**config.mk**
```make
export PLATFORM = asap7
export DESIGN_NAME = pixel_scanout
export DESIGN_NICKNAME = d
export VERILOG_FILES = /design/src/rtl/scanout_pkg.sv /design/src/rtl/pixel_scanout_pix_delay.sv /design/src/rtl/pixel_scanout.sv
export SDC_FILE = /design/constraint.sdc
export NUM_CORES = 1
export LEC_CHECK = 0
export BUFFER_PORTS_ARGS = -buffer_cell BUFx2_ASAP7_75t_R
export CORE_UTILIZATION = 55
export CORNER = BC
export CTS_CLUSTER_DIAMETER = 50
export CTS_CLUSTER_SIZE = 10
export DETAILED_ROUTE_END_ITERATION = 7
export PLACE_DENSITY_LB_ADDON = 0.08
export SLEW_MARGIN = 20
export SYNTH_ARGS = -nofsm -noshare
export SYNTH_HDL_FRONTEND = slang
export SYNTH_SLANG_ARGS = --single-unit
```
**constraint.sdc**
```tcl
# times in ps, capacitances in fF
create_clock -name clk_pix -period 400 [get_ports clk_pix]
set_input_delay 60 -clock clk_pix [delete_from_list [all_inputs] [get_ports clk_pix]]
set_output_delay 60 -clock clk_pix [all_outputs]
set_load 1 [all_outputs]
```
**src/rtl/scanout_pkg.sv**
```systemverilog
// scanout_pkg: shared types and constants for pixel_scanout (test bars used when SCANOUT_TESTPAT_EN is defined)
package scanout_pkg;

    localparam int DEF_CORDW = 10;

    typedef struct packed {
        logic [3:0] r;
        logic [3:0] g;
        logic [3:0] b;
    } rgb444_t;

    typedef struct packed {
        logic [7:0] r;
        logic [7:0] g;
        logic [7:0] b;
    } rgb888_t;

    typedef enum logic {WAIT_SOF, ACTIVE} scan_state_t;

    localparam rgb444_t BAR_WHITE   = 12'hFFF;
    localparam rgb444_t BAR_YELLOW  = 12'hFF0;
    localparam rgb444_t BAR_CYAN    = 12'h0FF;
    localparam rgb444_t BAR_GREEN   = 12'h0F0;
    localparam rgb444_t BAR_MAGENTA = 12'hF0F;
    localparam rgb444_t BAR_RED     = 12'hF00;
    localparam rgb444_t BAR_BLUE    = 12'h00F;
    localparam rgb444_t BAR_BLACK   = 12'h000;

    // index 0 is the leftmost bar
    localparam rgb444_t [7:0] TEST_BARS = {BAR_BLACK, BAR_BLUE, BAR_RED, BAR_MAGENTA,
                                           BAR_GREEN, BAR_CYAN, BAR_YELLOW, BAR_WHITE};

    // nibble replication so full-scale 0xF maps to full-scale 0xFF
    function automatic rgb888_t expand444(input rgb444_t c);
        return '{r: {c.r, c.r}, g: {c.g, c.g}, b: {c.b, c.b}};
    endfunction

endpackage

```
**src/rtl/pixel_scanout_pix_delay.sv**
```systemverilog
// pix_delay: WIDTH x DEPTH shift register with synchronous active-low clear
module pix_delay #(
    parameter int WIDTH = 1,
    parameter int DEPTH = 1
) (
    input  logic             clk_pix,
    input  logic             rst_pix_n,
    input  logic [WIDTH-1:0] d,
    output logic [WIDTH-1:0] q
);

    logic [WIDTH-1:0] taps [DEPTH];

    // shift one tap per pixel clock; reset empties every tap
    always_ff @(posedge clk_pix) begin
        if (!rst_pix_n) begin
            for (int i = 0; i < DEPTH; i++) taps[i] <= '0;
        end else begin
            taps[0] <= d;
            for (int i = 1; i < DEPTH; i++) taps[i] <= taps[i-1];
        end
    end

    assign q = taps[DEPTH-1];

endmodule

```
**src/rtl/pixel_scanout.sv**
```systemverilog
// pixel_scanout: raster-to-framebuffer read, colour alignment and expansion; SCANOUT_TESTPAT_EN adds colour bars
module pixel_scanout
    import scanout_pkg::*;
#(
    parameter int CORDW       = DEF_CORDW,
    parameter int READ_LAT    = 1,
    parameter int SCALE_SHIFT = 0
) (
    input  logic             clk_pix,
    input  logic             rst_pix_n,
    input  logic [CORDW-1:0] sx,
    input  logic [CORDW-1:0] sy,
    input  logic             de,
    input  logic [11:0]      rd_color,
    input  logic             test_mode,
    output logic [CORDW-1:0] rd_x,
    output logic [CORDW-1:0] rd_y,
    output logic [CORDW-1:0] sdl_sx,
    output logic [CORDW-1:0] sdl_sy,
    output logic             sdl_de,
    output logic [7:0]       sdl_r,
    output logic [7:0]       sdl_g,
    output logic [7:0]       sdl_b,
    output logic [15:0]      frame_count
);

    // read register + READ_LAT memory + output register; the delay line covers all but the output register
    localparam int L = READ_LAT + 2;

    scan_state_t      state, state_next;
    logic             sof, armed;
    logic [CORDW-1:0] d_sx, d_sy;
    logic             d_de;
    rgb444_t          src;
    rgb888_t          pix;

    assign sof = de && sx == '0 && sy == '0;

    // the SOF pixel itself is already displayed, so armed includes it
    always_comb begin
        state_next = sof ? ACTIVE : state;
        armed      = state == ACTIVE || sof;
    end

    // state register
    always_ff @(posedge clk_pix) begin
        state <= !rst_pix_n ? WAIT_SOF : state_next;
    end

    // read coordinates follow the raster during active video and hold through blanking
    always_ff @(posedge clk_pix) begin
        if (!rst_pix_n) begin
            rd_x <= '0;
            rd_y <= '0;
        end else if (de) begin
            rd_x <= sx >> SCALE_SHIFT;
            rd_y <= sy >> SCALE_SHIFT;
        end
    end

    // frame counter, wraps at 16 bits
    always_ff @(posedge clk_pix) begin
        if (!rst_pix_n) frame_count <= '0;
        else if (sof)   frame_count <= frame_count + 16'd1;
    end

    pix_delay #(
        .WIDTH(2 * CORDW + 1),
        .DEPTH(L - 1)
    ) u_dly (
        .clk_pix  (clk_pix),
        .rst_pix_n(rst_pix_n),
        .d        ({sx, sy, de && armed}),
        .q        ({d_sx, d_sy, d_de})
    );

`ifdef SCANOUT_TESTPAT_EN
    assign src = test_mode ? TEST_BARS[d_sx[CORDW-1 -: 3]] : rgb444_t'(rd_color);
`else
    logic unused_test_mode;
    assign unused_test_mode = test_mode;
    assign src = rd_color;
`endif

    assign pix = expand444(src);

    // output register: aligned coordinates and colour, black outside the armed active area
    always_ff @(posedge clk_pix) begin
        if (!rst_pix_n) begin
            sdl_sx <= '0;
            sdl_sy <= '0;
            sdl_de <= 1'b0;
            sdl_r  <= '0;
            sdl_g  <= '0;
            sdl_b  <= '0;
        end else begin
            sdl_sx <= d_sx;
            sdl_sy <= d_sy;
            sdl_de <= d_de;
            sdl_r  <= d_de ? pix.r : 8'd0;
            sdl_g  <= d_de ? pix.g : 8'd0;
            sdl_b  <= d_de ? pix.b : 8'd0;
        end
    end

endmodule

```
==> results.md, run 1 <==
- R2R depth: 5
- DRC viols: 0
- Avg Inst Size Synth: 0.141 µm²
- Peak supply drop: 0.00392 V
- Pwr dens: 10,600 nW/µm²
- Die height: 12.1 µm
- Crit start category: flop
- TritonCTS clock tree: built
- WL/cell: 1.46 µm
- Period utilization: 0.527
- Compound-cell area share of the yosys netlist: 0.0985
- Post-Syn Instances: 399
- Outcome: finished clean
- Overflow after GRT: 0
- Simple-gate share of the synthesized area: 0.218
- FF+latch count, synth: roughly 110
- Clk slew on worst S/H paths: approximately 44 ps
- Top_reg_cell synth: DFFHQNx1
- Antenna Diode Count: 0
- Hold_ws: 12.1 ps
- R2R Setup Slk: 189 ps
- Final Max Slew Viols: 0
- Starting Density: 0.561
- CP Launch Point: frame_count[0]
- Hold Fails Final Rpt: 0
- Critical R2R Capture: frame_count[10]
- Area grow syn2layout: 18.7%
- Adder-Cell Fraction of Synth Area: 0
- Final setup fails: 0
- Post-synthesis sequential area ratio: 0.580
- CP endpoint kind: flop
- Synth warnings: 1
- Setup tns final: 0 ps
- Number of vias per cell: between 5 and 6
- Pwr Total: 0.707 mW
- Asr flop ratio synth: 0
- Post-cts sizing count: 0
- Post-CTS Setup Inserts: 0
- Commonest non-fill, non-tap cell in the layout: BUFx2
- Final Routed Wirelength: 842 µm
- Post-Syn Nets: 435
- Tot GR Track Use: 0.0723
- Largest net degree at the start of global routing: 70
- Global-route wire length before repair: 1.40 mm
- Required @ worst endpoint: 443 ps
- Total CTS buffers: 9
- First-pass DRT Iterations: 3
- Final Wtd Congestion: between 0.5 and 0.6
- Synthesized area: roughly 56 µm²
- Synth unique cells: 28
- Vias in the first global route: 3,281
- Worst setup endpoint: frame_count[10]
- Utilization after layout: 0.666
- Rel. slew slack: 0.411
- DRT iter0 DRCs: just over 50
- Peak Freq: 4.74 GHz
- Worst slew pin tran: roughly 190 ps
- Clk sinks: 112
- Final nets: 532
- Post-layout min period: 211 ps
- Skew-Pair Late Insertion Delay: 54 ps
- Row count: 37
- Xor/xnor share of the synthesized area: 0.00285
- RSZ-0062 raised after global routing: no
- Share of layout cells above drive strength 1: 0.395
- Root buf cell: BUFx2
- Hold Path Origin: rd_color[5]
- Hold/Removal Path Class: in2reg
- Leak pwr: approximately 39 nW
- Clock Tree Buf Depth: 2
- Vias: 3,336
- R2R Path Start: frame_count[0]
- I/O Buffers: 115
- Antenna-violating nets left: 0
- Critical path data arrival time: 254 ps
- Largest family of logic cells by synthesized area: simple AND/OR/NAND/NOR gates
- Setup Skew: 5.93 ps
- # hold bufs at CTS: 0
- Kind of critical path: reg2reg
- Dpl hpwl: 633 µm
- Commonest non-fill, non-tap cells in the layout: 124 x BUFx2, 112 x DFFHQNx1, 75 x INVx1
- CORE AREA: 100 µm²
- Boundary pin count: around 120
- Total of max-cap violations: 0
- Die area: 147 µm²
- Crit Path Max Fanout: 6
- Die extent in x: 12.1 µm
- H-tree depth: 3
[cell families after synthesis]
| logic type | after synthesis |
|---|---|
| compound gates | 44 |
| flops | 112 |
| xor+xnor | 1 |
| buf+inv | 107 |
| simple gates | 135 |
[critical path, stage by stage (launching register included)]
cell	delay, ps
DFFHQNx1	54
OR4x2	40
OR4x1	40
OR4x1	33
OAI21x1	10
OA211x2	21
[report_power, final]
group | switching [mW] | internal (mW)
combinational | 0.0252 | 0.0273
clock | 0.161 | 0.0531
sequential | 0.00716 | 0.433
total | 0.193 | 0.514
[cell type report]
class	instances	area [µm²]
Multi-Input combinational cell	180	17.9
Fill cell	543	33.5
Timing Repair Buffer	117	8.56
Clock inverter	7	1.47
Clock buffer	9	0.656
Inverter	76	3.34
Tap cell	74	2.16
Sequential cell	112	32.7
[metrics by stage]
step	setup WS, ps	instances	cell area, µm²
floorplan	173	399	56.3
global placement	142	559	64.7
detailed placement	142	559	64.7
CTS	189	575	66.8
global route	181	575	66.8
finish	189	575	66.8
[state kept, by name, indices dropped and copies added, names as in the netlist]
register	flops
sdl_de	1
u_dly.taps	42
rd_x	10
state	1
sdl_b	4
sdl_sy	10
sdl_g	4
sdl_sx	10
frame_count	16
rd_y	10
sdl_r	4
[per-layer routing]
layer | GRT usage | wire (µm) | vias up
M3 | 0.138 | 397 | 188
M5 | 0.0509 | 83 | 0
M2 | 0.140 | 288 | 1634
M7 | 0 | 0 | -
M1 | - | - | 1427
M6 | 0 | 0 | 0
M4 | 0.0295 | 73 | 87
[Yosys cell counts, types with 5 or more instances]
library cell	instances	share of area
DFFHQNx1	112	0.58
INVx1	76	0.059
NOR2x1	44	0.068
BUFx2	30	0.039
AND2x2	25	0.039
OA211x2	23	0.048
NAND2x1	21	0.033
AND3x1	18	0.028
OR4x1	11	0.020
OA21x2	6	0.011
OR3x1	5	0.0078
[worst min-delay path by stage]
stage,end,cells past startpoint
final,sdl_g[5],2
after global routing,sdl_r[3],2
after global placement,u_dly.taps[0][37],1
after CTS,sdl_b[6],2
after floorplan,sdl_sx[0],1
after detailed placement,sdl_sx[3],1
No activity file was read; power rests on OpenSTA's default activity.
==> run 2: changes to the inputs <==
Settings changed: CORE_UTILIZATION 55 to 48.
Clock period 400 ps to 170 ps, I/O delays scaled along.
==> results.md, run 2 (synthesis gave the netlist of run 1 again) <==
- Commonest non-fill, non-tap cell in the layout: BUFx2
- Flop pwr share: 0.558
- Net Switching: 0.434 mW
- Routed wl M3: 472 µm
- Row count: 39
- Peak supply drop: 0.0150 V
- WL M2: 367 µm
- WL/cell: between 1 and 1.5 µm
- Largest Register: u_dly.taps
- R2R depth: 5
- Internal Power: between 1 and 1.5 mW
- CORE AREA: 114 µm²
- Hold Fails Final Rpt: 0
- Number of vias per cell: between 5 and 6
- Pwr Total: 1.85 mW
- Starting Density: 0.495
- CP dominant cell by count: OR4x2
- Crit start category: flop
- Die height: 12.8 µm
- Clk slew on worst S/H paths: 24 ps
- Total CTS buffers: 9
- Comb pwr share: 0.088
- WL M4: around 66 µm
- Final Wtd Congestion: 0.531
- Tot GR Track Use: 0.0740
- Clk sinks: 112
- Worst setup endpoint: frame_count[10]
- Clk network pwr share: 0.355
- Dpl hpwl: 702 µm
- Final nets: 622
- Kind of cell adding the most delay to the critical path: simple AND/OR/NAND/NOR gates
- Skew-Pair Late Insertion Delay: 49 ps
- I/O Buffers: ~120
- Area after DPL: 68.3 µm²
- Critical R2R Capture: frame_count[10]
- Layout filler cell count: approximately 600
- Post-layout min period: 181 ps
- Hold_ws: 3.11 ps
- RSZ-0062 raised after global routing: yes
- Global-route wire length before repair: 1.58 mm
- Total of max-cap violations: 0
- Failing checks: setup timing
- Vias in the first global route: between 3k and 4k
- Critical path, cell by cell: OR4x2 > OR4x2 > OR4x1 > OAI21x1 > OA211x2
- Final setup fails: 7
- Hold Crit Depth: 3
- Leak pwr: 46.6 nW
- Root buf cell: BUFx4
- Clock Tree Buf Depth: 2
- Final Routed Wirelength: 980 µm
- Outcome: finished, violations left
- Peak Freq: approximately 5.5 GHz
- DRC viols: 0
- Setup tns final: -36.3 ps
- Post-route design area: 74.9 µm²
- Share of layout cells above drive strength 1: 0.492
- Final Max Slew Viols: 0
- CP Launch Point: frame_count[3]
- Setup Skew: 3.16 ps
- Sw Ratio: 0.235
- Required @ worst endpoint: 213 ps
- Crit path depth: 5
- Top Registers: u_dly.taps (42), frame_count (16)
- R2R Setup Slk: -11 ps
- First-pass DRT Iterations: 3
- Max FFs per register: between 40 and 50
- Area grow syn2layout: 33.1%
- Worst slew pin tran: 89.5 ps
- Kind of critical path: reg2reg
- Die extent in x: 12.8 µm
- Hold/Removal Path Class: in2reg
- Commonest non-fill, non-tap cells in the layout: 168 x BUFx2, 112 x DFFHQNx1, 74 x INVx1
- CP endpoint kind: flop
- CP max stage cell: DFFHQNx1
- Dpl cells: 599
- Largest stage delay, worst path: just over 40 ps
- R2R Path Start: frame_count[3]
- H-tree depth: 3
- TritonCTS clock tree: built
- DRT iter0 DRCs: 59
- Critical path data arrival time: around 220 ps
- Rel. slew slack: 0.720
- Crit Path Max Fanout: 4
- Overflow after GRT: 0
- CP bufs+invs: 0
- Antenna-violating nets left: 0
- Largest net degree at the start of global routing: 40
- Die area: 165 µm²
- Antenna Diode Count: 0
- Hold Path Origin: sy[8]
- Pwr dens: roughly 25,000 nW/µm²
- Boundary pin count: 117
- Vias: 3,712
- Period utilization: 1.07
- Fin cells: 669
- Setup slack after layout: -11.3 ps
[run 2: cell types whose count changed in the layout (fill, tap and decap cells not counted), moves of 2 or more]
cell / change
BUFx6f: +6
BUFx4: +9
INVx6: -2
BUFx3: +31
BUFx24: +2
INVx3: +2
BUFx2: +44
[run 2: routing by layer]
layer | part of all wire | GRT usage | vias up
M4 | 0.067 | 0.0245 | 99
M1 | - | - | 1607
M5 | 0.074 | 0.0424 | 0
M3 | 0.48 | 0.145 | 185
M2 | 0.37 | 0.152 | 1821
M7 | 0 | 0 | -
M6 | 0 | 0 | 0
[run 2: worst min path at each step]
stage,to,slack [ps]
after floorplan,sdl_b[3],26
after global placement,sdl_sx[3],33
after detailed placement,sdl_sx[3],33
after CTS,u_dly.taps[0][6],0.05
after global routing,u_dly.taps[0][9],0.4
final,u_dly.taps[0][9],3
[run 2: timing repair]
action	4_1_cts	5_1_grt
endpoints found under the hold margin	42	5
pin swaps	6	5
endpoints found under the setup margin	8	10
hold buffers	48	5
resized for setup	3	1
setup buffers	2	0
[run 2: cell type report]
class / instances / area [µm²] / area share
clock buffer: 11 / 1.79 / 0.0239
clock inverter: 5 / 0.714 / 0.00954
inverter: 76 / 3.35 / 0.0448
multi-input combinational: 180 / 18.1 / 0.241
sequential: 112 / 32.7 / 0.436
tap: 78 / 2.27 / 0.0304
timing repair buffer: 207 / 16.0 / 0.214
[run 2: worst reg2reg max path, stage delays in order (launching register included)]
cell and delay, ps:
DFFHQNx1 41, OR4x2 38, OR4x2 36, OR4x1 29
OAI21x1 9, OA211x2 21
[run 2: through the flow]
| step | worst slack [ps] | utilization |
|---|---|---|
| after floorplan | -21.7 | - |
| after global placement | -33.8 | 0.600 |
| after CTS | -12.1 | 0.656 |
| final | -11.3 | 0.658 |
| after detailed placement | -35.6 | 0.600 |
| after global routing | -17.0 | 0.658 |
[run 2: power groups by stage]
stage	clock network [mW]	logic (mW)	registers (mW)
floorplan	0	0.0776	1.07
global placement	0	0.135	1.07
detailed placement	0	0.135	1.07
CTS	0.666	0.160	1.03
global route	0.691	0.171	1.03
finish	0.656	0.162	1.03
==> run 3: changes to the inputs <==
Settings changed: CTS_BUF_LIST set to BUFx16f_ASAP7_75t_R.
==> results.md, run 3 (synthesis gave the netlist of run 1 again) <==
- Outcome: finished, violations left
- Failing checks: setup timing
- Top Registers: u_dly.taps (42), frame_count (16)
- Final Routed Wirelength: around 940 µm
- Largest net degree at the start of global routing: 40
- Kind of critical path: reg2reg
- Share of layout cells above drive strength 1: 0.454
- TritonCTS clock tree: built
- Hold EP: u_dly.taps[0][16]
- Final setup fails: 8
- Clk sinks: 112
- Hold Path Origin: sx[5]
- Setup Skew: 3.73 ps
- Vias in the first global route: 3,442
- Peak supply drop: 0.0175 V
- Pwr Total: 2.20 mW
- Final nets: between 500 and 600
- Antenna-violating nets left: 0
- Setup slack after layout: -11.0 ps
- Total CTS buffers: 9
- DRC viols: 0
- Critical path, cell by cell: OR4x2 > OR4x2 > OR4x1 > OAI21x1 > OA211x2
- Post-route design area: about 74 µm²
- Max FFs per register: 42
- Dpl hpwl: 702 µm
- Peak Freq: around 5.5 GHz
- CP endpoint kind: flop
- I/O Buffers: approximately 120
- Crit start category: flop
- Multi-input combinational cell area: 18.1 µm²
- Hold Fails Final Rpt: 0
- Largest Register: u_dly.taps
- Clock Tree Buf Depth: 2
- Clk network pwr share: 0.462
- Total of max-cap violations: 0
- Commonest non-fill, non-tap cells in the layout: 127 x BUFx2, 112 x DFFHQNx1, 75 x INVx1
- CP max stage cell: DFFHQNx1
- H-tree depth: 3
- First-pass DRT Iterations: 3
- Layout filler cell count: 618
- Root buf cell: BUFx16f
- Tot GR Track Use: 0.0718
- Critical path data arrival time: 211 ps
- Final Wtd Congestion: 0.531
- Period utilization: 1.06
- CP dominant cell by count: OR4x2
- Die area: 165 µm²
- Net Switching: 0.486 mW
- Flop pwr share: 0.474
- Area grow syn2layout: 31.0%
- Required @ worst endpoint: 200 ps
- Critical R2R Capture: frame_count[10]
- Post-layout min period: ~180 ps
- Worst slew pin tran: 82.0 ps
- Antenna Diode Count: 0
- Crit Path Max Fanout: 4
- R2R Path Start: frame_count[0]
- Row count: 39
- Number of vias per cell: 5.59
- CORE AREA: 114 µm²
- Die height: 12.8 µm
- Overflow after GRT: 0
- Clk slew on worst S/H paths: 13 ps
- Setup tns final: -39.8 ps
- Rel. slew slack: 0.744
- Vias: around 3.5k
- Sw Ratio: 0.221
- Skew-Pair Late Insertion Delay: 39 ps
- Register area: between 30 and 40 µm²
- Comb pwr share: 0.064
- R2R depth: 5
- Boundary pin count: 117
- Internal Power: 1.71 mW
- DRT iter0 DRCs: 52
- Hold Crit Depth: 2
- Hold/Removal Path Class: in2reg
- RSZ-0062 raised after global routing: yes
- WL/cell: 1.49 µm
- Pwr dens: 29,800 nW/µm²
- Starting Density: 0.495
- Leak pwr: 46.9 nW
- Area after DPL: 68.3 µm²
- Final Max Slew Viols: 0
- Commonest non-fill, non-tap cell in the layout: BUFx2
- Die extent in x: between 10 and 15 µm
- Global-route wire length before repair: around 1.5 mm
- R2R Setup Slk: -11 ps
- Largest stage delay, worst path: 38 ps
run 3: changes by cell type in the layout (fill, tap and decap cells not counted):
cell,delta
BUFx16f,+11
BUFx2,-41
BUFx24,-2
BUFx3,+1
BUFx4,-9
INVx1,+1
INVx2,-1
run 3: power by group through the flow:
stage	sequential [mW]	combinational (mW)	clock, mW
3_5_place_dp	1.07	0.135	0
6_report	1.04	0.140	1.02
5_1_grt	1.04	0.149	1.05
4_1_cts	1.04	0.142	1.03
2_1_floorplan	1.07	0.0776	0
3_3_place_gp	1.07	0.135	0
run 3: critical path: cells and delay by family, from the launching register on:
family	cells	cell delay (ps)
flip-flops	1	38
AO/OA/AOI/OAI	2	30
AND/OR/NAND/NOR	3	102
run 3: how the worst max path moves through the flow:
stage               slack [ps]         endpoint           start  cells past startpoint
floorplan                  -22  frame_count[10]  frame_count[2]                      5
global placement           -34   frame_count[6]           sy[6]                      6
detailed placement         -36   frame_count[6]           sy[6]                      6
CTS                        -10  frame_count[10]  frame_count[0]                      5
global route               -15  frame_count[10]  frame_count[0]                      5
finish                     -11  frame_count[10]  frame_count[0]                      5
run 3: routing by layer:
| metal | global-route usage | vias up | wire [µm] |
|---|---|---|---|
| M1 | - | 1527 | - |
| M2 | 0.149 | 1717 | 355 |
| M3 | 0.134 | 168 | 433 |
| M4 | 0.0245 | 104 | 66 |
| M5 | 0.0472 | 0 | 83 |
| M6 | 0 | 0 | 0 |
| M7 | 0 | - | 0 |
run 3: cell type report:
class / count / area share
clock buffers: 11 / 0.0479
flip-flops and latches: 112 / 0.443
repair buffers: 167 / 0.178
multi-input cells: 180 / 0.245
well taps: 78 / 0.0309
inverters: 76 / 0.0453
clock inverters: 5 / 0.00969
run 3: what timing repair did:
item	4_1_cts	5_1_grt
endpoints found under the setup margin	7	9
setup buffers	2	0
gates resized for setup	3	0
hold buffers	12	0
pin swaps	5	2
endpoints found under the hold margin	12	0
run 3: through the flow:
stage	setup WS [ps]	hold slack, ps	cells	util
after global placement	-33.8	32.8	599	0.600
final	-11.0	2.29	629	0.648
after global routing	-14.6	0.716	629	0.648
after detailed placement	-35.6	33.0	599	0.600
after CTS	-10.5	1.44	629	0.648
after floorplan	-21.7	26.0	399	-
